[config.mk]
export PLATFORM = asap7
export DESIGN_NAME = z_result_stage
export DESIGN_NICKNAME = d
export VERILOG_FILES = /design/src/rtl/z_result_stage.sv
export SDC_FILE = /design/constraint.sdc
export NUM_CORES = 1
export LEC_CHECK = 0
export BUFFER_PORTS_ARGS = -buffer_cell BUFx2_ASAP7_75t_R
export CORE_AREA = 2 2 9.5 9.7
export CORNER = WC
export CTS_CLUSTER_DIAMETER = 8
export DETAILED_ROUTE_END_ITERATION = 8
export DIE_AREA = 0 0 11.5 11.7
export GPL_TIMING_DRIVEN = 1
export PLACE_DENSITY_LB_ADDON = 0.25
export SLEW_MARGIN = 20
export SYNTH_ARGS = -nofsm -noshare
export SYNTH_HDL_FRONTEND = slang
export SYNTH_SLANG_ARGS = --single-unit
[constraint.sdc]
# times in ps, capacitances in fF
create_clock -name clk -period 410 [get_ports clk]
set_input_delay 82 -clock clk [delete_from_list [all_inputs] [get_ports clk]]
set_output_delay 82 -clock clk [all_outputs]
set_load 0.5 [all_outputs]
[src/rtl/z_result_stage.sv]
// Z result stage: captures the ALU result into the Z pair, computes flags and drains it as one or two bus beats.
// Optional back-to-back capture on the final beat is enabled by defining ZSTAGE_B2B_EN.
module z_result_stage #(
  parameter int           WIDTH  = 8,
  parameter logic [4:0]   OP_MUL = 5'd14,
  parameter logic [4:0]   OP_DIV = 5'd15
) (
  input  logic             clk,
  input  logic             clr,
  input  logic [WIDTH-1:0] alu_lo,
  input  logic [WIDTH-1:0] alu_hi,
  input  logic [4:0]       op_sel,
  input  logic             alu_valid,
  output logic             in_ready,
  output logic [WIDTH-1:0] bus_out,
  output logic             bus_valid,
  input  logic             bus_ready,
  output logic             bus_is_hi,
  output logic [WIDTH-1:0] z_lo,
  output logic [WIDTH-1:0] z_hi,
  output logic             flag_z,
  output logic             flag_n,
  output logic             flag_c,
  output logic [7:0]       res_count,
  output logic [1:0]       o_dbg_state
);

  typedef enum logic [1:0] {
    S_IDLE    = 2'd0,
    S_SEND_LO = 2'd1,
    S_SEND_HI = 2'd2
  } state_t;

  state_t           r_state;
  logic             r_wide;
  logic [WIDTH-1:0] r_z_lo;
  logic [WIDTH-1:0] r_z_hi;
  logic             r_flag_z;
  logic             r_flag_n;
  logic             r_flag_c;
  logic [7:0]       r_count;
  logic [WIDTH-1:0] r_bus_out;
  logic             r_bus_valid;
  logic             r_bus_is_hi;

  logic w_in_wide;
  logic w_flag_z;
  logic w_flag_n;
  logic w_flag_c;
  logic w_accept;
  logic w_final;
  logic w_lo_to_hi;
  logic w_in_ready;
  logic w_capture;

  // Handshakes: a transfer happens on any rising edge where valid && ready.
  // The producer must hold valid and data stable until that edge; the
  // consumer may raise or drop ready freely. Both sides here obey this.
  assign w_in_wide = (op_sel == OP_MUL) || (op_sel == OP_DIV);
  assign w_flag_z  = w_in_wide ? ({alu_hi, alu_lo} == '0) : (alu_lo == '0);
  assign w_flag_n  = w_in_wide ? alu_hi[WIDTH-1] : alu_lo[WIDTH-1];
  assign w_flag_c  = ((op_sel == 5'd0) || (op_sel == 5'd1)) ? alu_hi[0] : 1'b0;

  assign w_accept   = r_bus_valid && bus_ready;
  assign w_final    = w_accept && ((r_state == S_SEND_HI) || ((r_state == S_SEND_LO) && !r_wide));
  assign w_lo_to_hi = w_accept && (r_state == S_SEND_LO) && r_wide;

`ifdef ZSTAGE_B2B_EN
  // The slot frees up on the very edge the last beat leaves.
  assign w_in_ready = (r_state == S_IDLE) || w_final;
`else
  assign w_in_ready = (r_state == S_IDLE);
`endif

  assign w_capture = alu_valid && w_in_ready;

  always_ff @(posedge clk) begin
    if (clr) begin
      r_state     <= S_IDLE;
      r_wide      <= 1'b0;
      r_z_lo      <= '0;
      r_z_hi      <= '0;
      r_flag_z    <= 1'b0;
      r_flag_n    <= 1'b0;
      r_flag_c    <= 1'b0;
      r_count     <= 8'd0;
      r_bus_out   <= '0;
      r_bus_valid <= 1'b0;
      r_bus_is_hi <= 1'b0;
    end else begin
      if (w_final) begin
        r_state     <= S_IDLE;
        r_bus_valid <= 1'b0;
        r_bus_is_hi <= 1'b0;
        r_count     <= r_count + 8'd1;
      end else if (w_lo_to_hi) begin
        r_state     <= S_SEND_HI;
        r_bus_out   <= r_z_hi;
        r_bus_is_hi <= 1'b1;
      end
      // A capture overrides the completion path so a new result can follow immediately.
      if (w_capture) begin
        r_state     <= S_SEND_LO;
        r_wide      <= w_in_wide;
        r_z_lo      <= alu_lo;
        r_z_hi      <= alu_hi;
        r_flag_z    <= w_flag_z;
        r_flag_n    <= w_flag_n;
        r_flag_c    <= w_flag_c;
        r_bus_out   <= alu_lo;
        r_bus_valid <= 1'b1;
        r_bus_is_hi <= 1'b0;
      end
    end
  end

  assign in_ready    = w_in_ready;
  assign bus_out     = r_bus_out;
  assign bus_valid   = r_bus_valid;
  assign bus_is_hi   = r_bus_is_hi;
  assign z_lo        = r_z_lo;
  assign z_hi        = r_z_hi;
  assign flag_z      = r_flag_z;
  assign flag_n      = r_flag_n;
  assign flag_c      = r_flag_c;
  assign res_count   = r_count;
  assign o_dbg_state = r_state;

endmodule

==> metrics.txt, run 1 <==
Crit path largest cell delay=110 ps; drt pass-1 iters=2; Congestion Overflow GR=0; CP endpoint kind=register; Max Clock Freq=2650 MHz; drt via density=5.85; Area after DPL=32.7 um2; Hold Vio Cnt, Final=0; Post-Layout Inst Area=33.4 um2; Startpoint Class=register; CTS Hold Bufs=0; CP Cell Sequence=INVx2, OR3x2, AO21x1, OAI21x1, AND3x2; DRC viols=0; CTS sink cnt=39; status=complete, no violations; commonest non-fill, non-tap cell in the layout=BUFx2; vias in the first global route=1851; Post-Place Cells=329; Final Non-Filler Cells=336; Clock Latency Late Sink=78 ps; Hold Path Sink=bus_out[5]$_SDFFE_PP0P_; Tot GR Track Use=5.40%; core area=53.9 um2; WHS Path Cells=3; CTS resizes=0; setup violators final=0; Num CTS Buffers=5; Total Die Area=135 um2; Ports=65; Clock Root Buffer=BUFx2; first-pass GRT wire length=934 um; WL M3=241 um; Leakage=429 nW; RD Place Congestion=0.526; Crit Path Max Fanout=8; postcts setup bufs=0; clk_skew=8.30 ps; Max Root-Sink Buffers=2; mean post-synth cell area=0.121 um2; worst r2r path cells=5; Tightest Hold Check Type=in -> reg; DRT Wirelength=585 um; proportion of layout cells with a drive suffix above 1=42.9%; unrepaired setup endpoints after global routing=no; cell count after synthesis=229; Die X=11.5 um; largest net degree at the start of global routing=22; synthesized cell area=27.8 um2; Slew headroom=30.4%; initial core utilization=51.5%; htree depth=2; post-synthesis register bit count=39; M2 WL=238 um; Setup CP Type=reg -> reg; Initial DRC Count=40; std cell rows=27; WL per Instance=1.74 um; VDD IR max=1480 uV; most frequent cells in the layout=BUFx2 (73), INVx1 (43), DFFHQNx1 (39); fin. max-slew vios=0; Die Y=11.7 um; Post-layout nets=307; vias=1966; PwrDens=5340 mW/mm2; worst flop-to-flop path endpoint=res_count[5]$_SDFFE_PP0P_; Crit path required time=465 ps; Antenna Nets Post-Route=0; Post-synth top flop=DFFHQNx1; input/output buffers=63; post-synth cell types=27; final critical-path share of the clock period=92.2%; Reg clk slew, reported paths=55 ps; area growth from synthesis to layout=20.4%; Arrival @ worst endpoint=433 ps; worst-margin pin slew=223 ps; Crit path max-delay family=flip-flops; CP max stage cell=DFFHQNx1; M4 wire length=76 um; TritonCTS clock tree=done; Core Util, Final=62.0%; max_cap viols=0; setup_tns=0 ps; Detailed Place HPWL=468 um; Crit. path cell count=5; Tmin final=378 ps; Worst Min Path Start=alu_lo[5]; reg2reg setup slack=32 ps; Buf/Inv on CP=1; sequential element share of the synthesized area=40.9%; Async SR Flop Fraction=0%; worst r2r src=bus_is_hi$_SDFFE_PP0P_; antenna diode count=0; Yosys warning total=1; Syn Nets=254
-- area by class of cell --
cell class                 count  area [um2]
timing repair buffer          70        5.22
sequential                    39        11.4
tap                           54        1.57
fill                         312        20.5
multi-input combinational    122        12.6
inverter                      44        1.94
clock buffer                   7       0.685
-- stage by stage --
stage | power [mW] | hold slack [ps] | worst slack (ps)
after floorplan | 0.125 | 82.5 | 49.2
after global placement | 0.134 | 85.7 | 46.5
after detailed placement | 0.134 | 85.8 | 43.5
after CTS | 0.180 | 38.3 | 31.6
after global routing | 0.185 | 34.1 | 15.3
final | 0.179 | 40.3 | 32.0
-- power by group --
group / internal, mW / switching (mW)
sequential: 0.0943 / 0.00302
clock: 0.0212 / 0.0270
combinational: 0.0173 / 0.0153
-- state kept, by name (all words and copies together), names as in the netlist --
signal / count
bus_is_hi: 1
bus_out: 8
bus_valid: 1
flag_c: 1
flag_n: 1
flag_z: 1
o_dbg_state: 1
r_wide: 1
res_count: 8
z_hi: 8
z_lo: 8
-- worst register-to-register path, stage delays in order, from the launching register on --
cell	delay [ps]
DFFHQNx1	110
INVx2	32
OR3x2	63
AO21x1	73
OAI21x1	32
AND3x2	44
-- Yosys cell counts, types with 3 or more instances --
master	instances	share of area, %
AOI21x1	16	6.7
AND2x2	4	1.3
OA211x2	12	5.0
OR2x2	16	5.0
OA21x2	3	1.1
DFFHQNx1	39	41
OR5x1	4	1.7
BUFx3	5	1.6
NOR2x1	3	0.94
AO21x1	19	6.0
OR4x1	5	1.8
AOI211x1	3	1.9
AND3x1	5	1.6
INVx1	43	6.8
NAND2x1	15	4.7
BUFx2	19	5.0
OAI21x1	4	1.7
-- how the worst max path moves through the flow --
stage | startpoint | endpoint | slack [ps]
after global placement | bus_is_hi$_SDFFE_PP0P_ | res_count[5]$_SDFFE_PP0P_ | 47
after floorplan | res_count[1]$_SDFFE_PP0P_ | res_count[6]$_SDFFE_PP0P_ | 49
after global routing | bus_is_hi$_SDFFE_PP0P_ | res_count[5]$_SDFFE_PP0P_ | 15
after CTS | bus_is_hi$_SDFFE_PP0P_ | res_count[5]$_SDFFE_PP0P_ | 32
after detailed placement | bus_is_hi$_SDFFE_PP0P_ | res_count[5]$_SDFFE_PP0P_ | 43
final | bus_is_hi$_SDFFE_PP0P_ | res_count[5]$_SDFFE_PP0P_ | 32
-- kinds of logic (layout without fill, tap and decap cells) --
kind of cell | count (synthesis) | in the layout | synth area share (%)
compound gates | 58 | 58 | 22.8
xor+xnor | 4 | 4 | 2.41
buf+inv | 68 | 121 | 13.5
simple gates | 60 | 60 | 20.3
flops | 39 | 39 | 40.9
-- per-layer routing --
metal | global-route usage [%] | vias up | share of wire, %
M1 | - | 827 | -
M6 | 0 | 0 | 0
M3 | 9.34 | 107 | 41
M5 | 1.98 | 0 | 4.8
M7 | 0 | - | 0
M4 | 3.82 | 33 | 13
M2 | 11.5 | 999 | 41
Note: power is estimated with default switching activity, not from simulation.
==> run 2, diff against run 1 <==
- PLACE_DENSITY: not set -> 0.89
- PLACE_DENSITY_LB_ADDON: 0.25 -> not set
==> run 2 against run 1 <==
Net effect: die area did not move; final cell count rose by 0.30%; via count rose by 1.8%; non-clock buffer count did not move; power rose by 11%; fmax fell by 0.12%; largest cell class unchanged.
==> metrics.txt, run 2 (synthesized netlist as in run 1, its figures left out) <==
status=complete, no violations; htree depth=2 (unchanged); std cell rows=27 (unchanged); antenna diode count=0 (unchanged); Max Clock Freq=2640 MHz (-0.12%); final worst slack=31.5 ps (-0.465 ps); fin. max-slew vios=0 (unchanged); initial core utilization=51.5% (unchanged); Tot GR Track Use=5.46% (+0.066 points); most frequent cells in the layout=BUFx2 (74), INVx1 (43), DFFHQNx1 (39); proportion of layout cells with a drive suffix above 1=43.1% (+0.20 points); sw frac=23.9% (-1.5 points); worst-margin pin slew=212 ps (-10.9 ps); Clock Latency Late Sink=78 ps (about the same); Detailed Place HPWL=486 um (+3.7%); Tmin final=378 ps (+0.465 ps); input/output buffers=63 (unchanged); area growth from synthesis to layout=21.7%; Psw=0.0473 mW (+4.5%); drt pass-1 iters=4 (+2); Congestion Overflow GR=0 (unchanged); postcts setup bufs=0 (unchanged); Startpoint Class=register; Post-Place Setup Slack=44.4 ps (+0.907 ps); Die X=11.5 um (unchanged); Tightest Hold Check Type=in -> reg; Fin Hold WS=38.4 ps (-1.90 ps); Initial DRC Count=57 (+43%); Hold Vio Cnt, Final=0 (unchanged); unrepaired setup endpoints after global routing=no; Slew headroom=33.8% (+3.4 points); DRT Wirelength=588 um (+0.51%); Crit path required time=467 ps (+2 ps); CP endpoint kind=register; Arrival @ worst endpoint=436 ps (+3 ps); Clock Root Buffer=BUFx2; Ports=65 (unchanged); max_cap viols=0 (unchanged); vias in the first global route=1926 (+4.1%); vias=2002 (+1.8%); Die Y=11.7 um (unchanged); RD Place Congestion=0.535 (+1.7%); core area=53.9 um2 (unchanged); DRC viols=0 (unchanged); Reg clk slew, reported paths=58 ps (+3 ps); Total Die Area=135 um2 (unchanged); drt via density=5.94 (+1.5%); setup_tns=0 ps (unchanged); CTS Hold Bufs=0 (unchanged); Antenna Nets Post-Route=0 (unchanged); final critical-path share of the clock period=92.3% (+0.11 points); Comb power frac=16.6% (-1.9 points); Flop pwr share=49.2% (-5.3 points); CTS sink cnt=39 (unchanged); commonest non-fill, non-tap cell in the layout=BUFx2; setup violators final=0 (unchanged); Max Root-Sink Buffers=2 (unchanged); Tot Pwr=0.198 mW (+11%); largest net degree at the start of global routing=24 (+9.1%); first-pass GRT wire length=951 um (+1.8%); clk_skew=7.04 ps (-1.25 ps); Setup CP Type=reg -> reg; TritonCTS clock tree=done; Crit Path Max Fanout=8 (unchanged); VDD IR max=1490 uV (+0.67%); Leakage=437 nW (+1.9%); WL per Instance=1.74 um (+0.21%); clock power share=34.2% (+7.2 points); PwrDens=5860 mW/mm2 (+9.7%); Num CTS Buffers=5 (unchanged); internal power=0.150 mW (+13%); CTS resizes=0 (unchanged); Core Util, Final=62.7% (+0.68 points); Post-layout nets=307 (unchanged)
[run 2: path summary, 6_finish.rpt]
kind,from,to,slack (ps),cells after the start
worst max-delay path,bus_is_hi$_SDFFE_PP0P_,res_count[5]$_SDFFE_PP0P_,32,5
worst min-delay path,alu_lo[3],bus_out[3]$_SDFFE_PP0P_,38,3
worst max register to register,bus_is_hi$_SDFFE_PP0P_,res_count[5]$_SDFFE_PP0P_,32,5
worst min register to register,flag_n$_SDFFE_PP0P_,flag_n$_SDFFE_PP0P_,86,1
[run 2: critical path, cell delays in order (launching register included)]
cell	delay, ps
DFFHQNx1	110
INVx2	32
OR3x2	63
AO21x1	73
OAI21x1	32
AND3x2	45
[run 2: power groups by stage]
| stage | registers, mW | logic (mW) | clock network, mW |
|---|---|---|---|
| 3_5_place_dp | 0.101 | 0.0333 | 0 |
| 3_3_place_gp | 0.101 | 0.0329 | 0 |
| 6_report | 0.0974 | 0.0329 | 0.0676 |
| 4_1_cts | 0.0974 | 0.0334 | 0.0683 |
| 5_1_grt | 0.0978 | 0.0352 | 0.0714 |
| 2_1_floorplan | 0.100 | 0.0246 | 0 |
[run 2: stage by stage]
| step | instances | cell area [um2] |
|---|---|---|
| 2_1_floorplan | 229 | 27.8 |
| 6_report | 337 | 33.8 |
| 3_5_place_dp | 329 | 32.7 |
| 5_1_grt | 337 | 33.8 |
| 3_3_place_gp | 329 | 32.7 |
| 4_1_cts | 337 | 33.8 |
[run 2: layer usage]
metal / global-route usage [%] / up-vias / part of all wire, % / wire [um]
M7: 0 / - / 0 / 0
M5: 3.35 / 0 / 9.7 / 57
M3: 10.7 / 107 / 46 / 273
M2: 10.6 / 1014 / 35 / 208
M6: 0 / 0 / 0 / 0
M4: 2.19 / 52 / 8.2 / 48
M1: - / 829 / - / -
[run 2: cell type report]
type	instances	area, um2
Clock buffer	8	1.08
Fill cell	290	20.1
Inverter	44	1.94
Multi-Input combinational cell	122	12.6
Sequential cell	39	11.4
Tap cell	54	1.57
Timing Repair Buffer	70	5.19
==> run 3, diff against run 2 <==
- ABC_AREA: not set -> 1
- PLACE_DENSITY: 0.89 -> 0.9
==> run 3 against run 2 <==
Net effect: non-clock buffer count up 2; first-iteration DRC count decreased by 30%; sequential cell count unchanged; critical path type is now reg -> out; highest routed layer unchanged.
==> metrics.txt, run 3 <==
Area after DPL=33.8 um2 (+3.4%); Syn Nets=254 (unchanged); most frequent cells in the layout=BUFx2 (77), INVx1 (44), DFFHQNx1 (39); CTS resizes=0 (unchanged); Crit path max-delay family=flip-flops; most frequent cell after synthesis=INVx1; Async SR Flop Fraction=0% (unchanged); Hold Path Sink=bus_out[7]$_SDFFE_PP0P_; setup_tns=0 ps (unchanged); Setup CP Type=reg -> out; post-synthesis register bit count=39 (unchanged); VDD IR max=1320 uV (-11%); CTS Hold Bufs=0 (unchanged); Initial DRC Count=40 (-30%); largest cells by area after synthesis=DFFHQNx1 (40%), NOR2x1 (7.7%), INVx1 (6.8%), AND3x1 (5.6%), OAI21x1 (5.4%); Worst Min Path Start=clr; mean post-synth cell area=0.123 um2 (+1.6%); share of the synthesized area in the top cell type=40.3% (-0.66 points); WL per Instance=1.71 um (-2.0%); Clock Latency Late Sink=78 ps (about the same); Post-Place Cells=344 (+4.6%); Reg clk slew, reported paths=54 ps (-3 ps); DRT Wirelength=602 um (+2.4%); sequential element share of the synthesized area=40.3% (-0.66 points); commonest non-fill, non-tap cell in the layout=BUFx2; Fillers=305 (+5.2%); Num CTS Buffers=5 (unchanged); cell count after synthesis=229 (unchanged); setup violators final=0 (unchanged); Final Non-Filler Cells=352 (+4.5%); area leader, netlist=DFFHQNx1; Startpoint Class=register; final critical-path share of the clock period=94.1% (+1.8 points); CP Cell Sequence=AND2x2, BUFx2; worst flop-to-flop path endpoint=z_lo[2]$_SDFFE_PP0P_; Max Root-Sink Buffers=2 (unchanged); post-synth cell types=27 (unchanged); std cell rows=27 (unchanged); status=complete, no violations; Die X=11.5 um (unchanged); Arrival @ worst endpoint=304 ps (-132 ps); Hold Vio Cnt, Final=0 (unchanged); antenna diode count=0 (unchanged); CP endpoint kind=output pin; Crit Path Max Fanout=10 (+2); area growth from synthesis to layout=22.3%; RD Place Congestion=0.546 (+2.1%); Tot GR Track Use=5.57% (+0.11 points); Slew headroom=66.9% (+33 points); postcts setup bufs=0 (unchanged); Max Clock Freq=2590 MHz (-1.9%); TritonCTS clock tree=done; Crit path largest cell delay=109 ps (about the same); Psw=0.0504 mW (+6.5%); largest net degree at the start of global routing=18 (-25%); vias in the first global route=2037 (+5.8%); Total Die Area=135 um2 (unchanged); Buf/Inv on CP=1 (unchanged); synthesized cell area=28.2 um2 (+1.6%); input/output buffers=63 (unchanged); clk_skew=7.36 ps (+0.313 ps); Storage cell area=11.4 um2 (unchanged); initial core utilization=52.3% (+0.84 points); multi-input combinational cell area=13.4 um2 (+5.7%); htree depth=2 (unchanged); Post-synth top flop=DFFHQNx1; Comb power frac=20.7% (+4.1 points); reg2reg setup slack=42 ps (+11 ps); proportion of layout cells with a drive suffix above 1=34.6% (-8.5 points); Congestion Overflow GR=0 (unchanged); Ports=65 (unchanged); Detailed Place HPWL=500 um (+2.9%); Post-layout nets=322 (+4.9%); worst r2r src=o_dbg_state[0]$_SDFFE_PP0P_; Flop pwr share=53.8% (+4.6 points); Die Y=11.7 um (unchanged); sw frac=27.9% (+4.0 points); CTS sink cnt=39 (unchanged); WHS Path Cells=2 (-1); CP max stage cell=DFFHQNx1; Tmin final=386 ps (+7.37 ps); clock power share=25.5% (-8.7 points); unrepaired setup endpoints after global routing=no; Clock Root Buffer=BUFx2; core area=53.9 um2 (unchanged); Yosys warning total=1 (unchanged); drt via density=5.83 (-1.9%); Post-Layout Inst Area=34.5 um2 (+2.1%); worst-margin pin slew=106 ps (-106 ps); PwrDens=5230 mW/mm2 (-11%); DRC viols=0 (unchanged); top cells by count, synth=INVx1 (44), DFFHQNx1 (39), NOR2x1 (25); Tightest Hold Check Type=in -> reg; Leakage=416 nW (-4.9%); fin. max-slew vios=0 (unchanged); max_cap viols=0 (unchanged); worst r2r path cells=5 (unchanged); drt pass-1 iters=3 (-1); vias=2052 (+2.5%); internal power=0.130 mW (-14%); first-pass GRT wire length=970 um (+2.0%); Antenna Nets Post-Route=0 (unchanged); Crit path required time=328 ps (-139 ps)
[run 3: cell types whose count changed after synthesis, moves of 6 or more]
cell,delta
AND3x1,+13
BUFx2,-14
OAI22x1,+6
OA211x2,-12
OR2x2,-13
OAI21x1,+9
NOR2x1,+22
[run 3: power by group through the flow]
stage / clock (mW) / combinational, mW / sequential, mW
after global routing: 0.0486 / 0.0398 / 0.0976
final: 0.0460 / 0.0373 / 0.0972
after detailed placement: 0 / 0.0377 / 0.101
after floorplan: 0 / 0.0272 / 0.101
after global placement: 0 / 0.0372 / 0.101
after CTS: 0.0464 / 0.0378 / 0.0972
[run 3: cell type report]
type | count | share of cell area, %
tap | 54 | 4.56
multi-input combinational | 131 | 38.7
timing repair buffer | 72 | 15.4
sequential | 39 | 33.0
clock buffer | 8 | 1.94
inverter | 48 | 6.42
[run 3: logic make-up after synthesis]
kind of cell | Yosys count | share of synthesized area, %
AOI/OAI and AO/OA | 52 | 20.9
buffers and inverters | 59 | 12.4
DFF | 39 | 40.3
and+or+nand+nor | 79 | 26.4
[run 3: through the flow]
stage | util [%] | hold WS, ps | setup WS (ps) | total power [mW]
after floorplan | - | 74.6 | 65.4 | 0.128
after global placement | 62.7 | 76.9 | 53.9 | 0.138
after detailed placement | 62.7 | 77.7 | 51.8 | 0.139
after CTS | 64.0 | 32.5 | 22.6 | 0.181
after global routing | 64.0 | 30.7 | 11.4 | 0.186
final | 64.0 | 33.9 | 24.1 | 0.181
[run 3: layer usage]
layer,vias up,global-route usage [%],routed length (um)
M1,850,-,-
M7,-,0,0
M4,40,2.42,63
M5,0,3.02,49
M3,128,10.8,270
M2,1034,11.1,219
M6,0,0,0
[run 3: how the worst max path moves through the flow]
stage / start / endpoint / slack (ps) / cells after the start
2_1_floorplan: bus_is_hi$_SDFFE_PP0P_ / res_count[6]$_SDFFE_PP0P_ / 65 / 7
3_3_place_gp: alu_valid / z_lo[0]$_SDFFE_PP0P_ / 54 / 6
3_5_place_dp: alu_valid / z_lo[2]$_SDFFE_PP0P_ / 52 / 6
4_1_cts: o_dbg_state[0]$_SDFFE_PP0P_ / in_ready / 23 / 2
5_1_grt: o_dbg_state[0]$_SDFFE_PP0P_ / in_ready / 11 / 2
6_report: o_dbg_state[0]$_SDFFE_PP0P_ / in_ready / 24 / 2
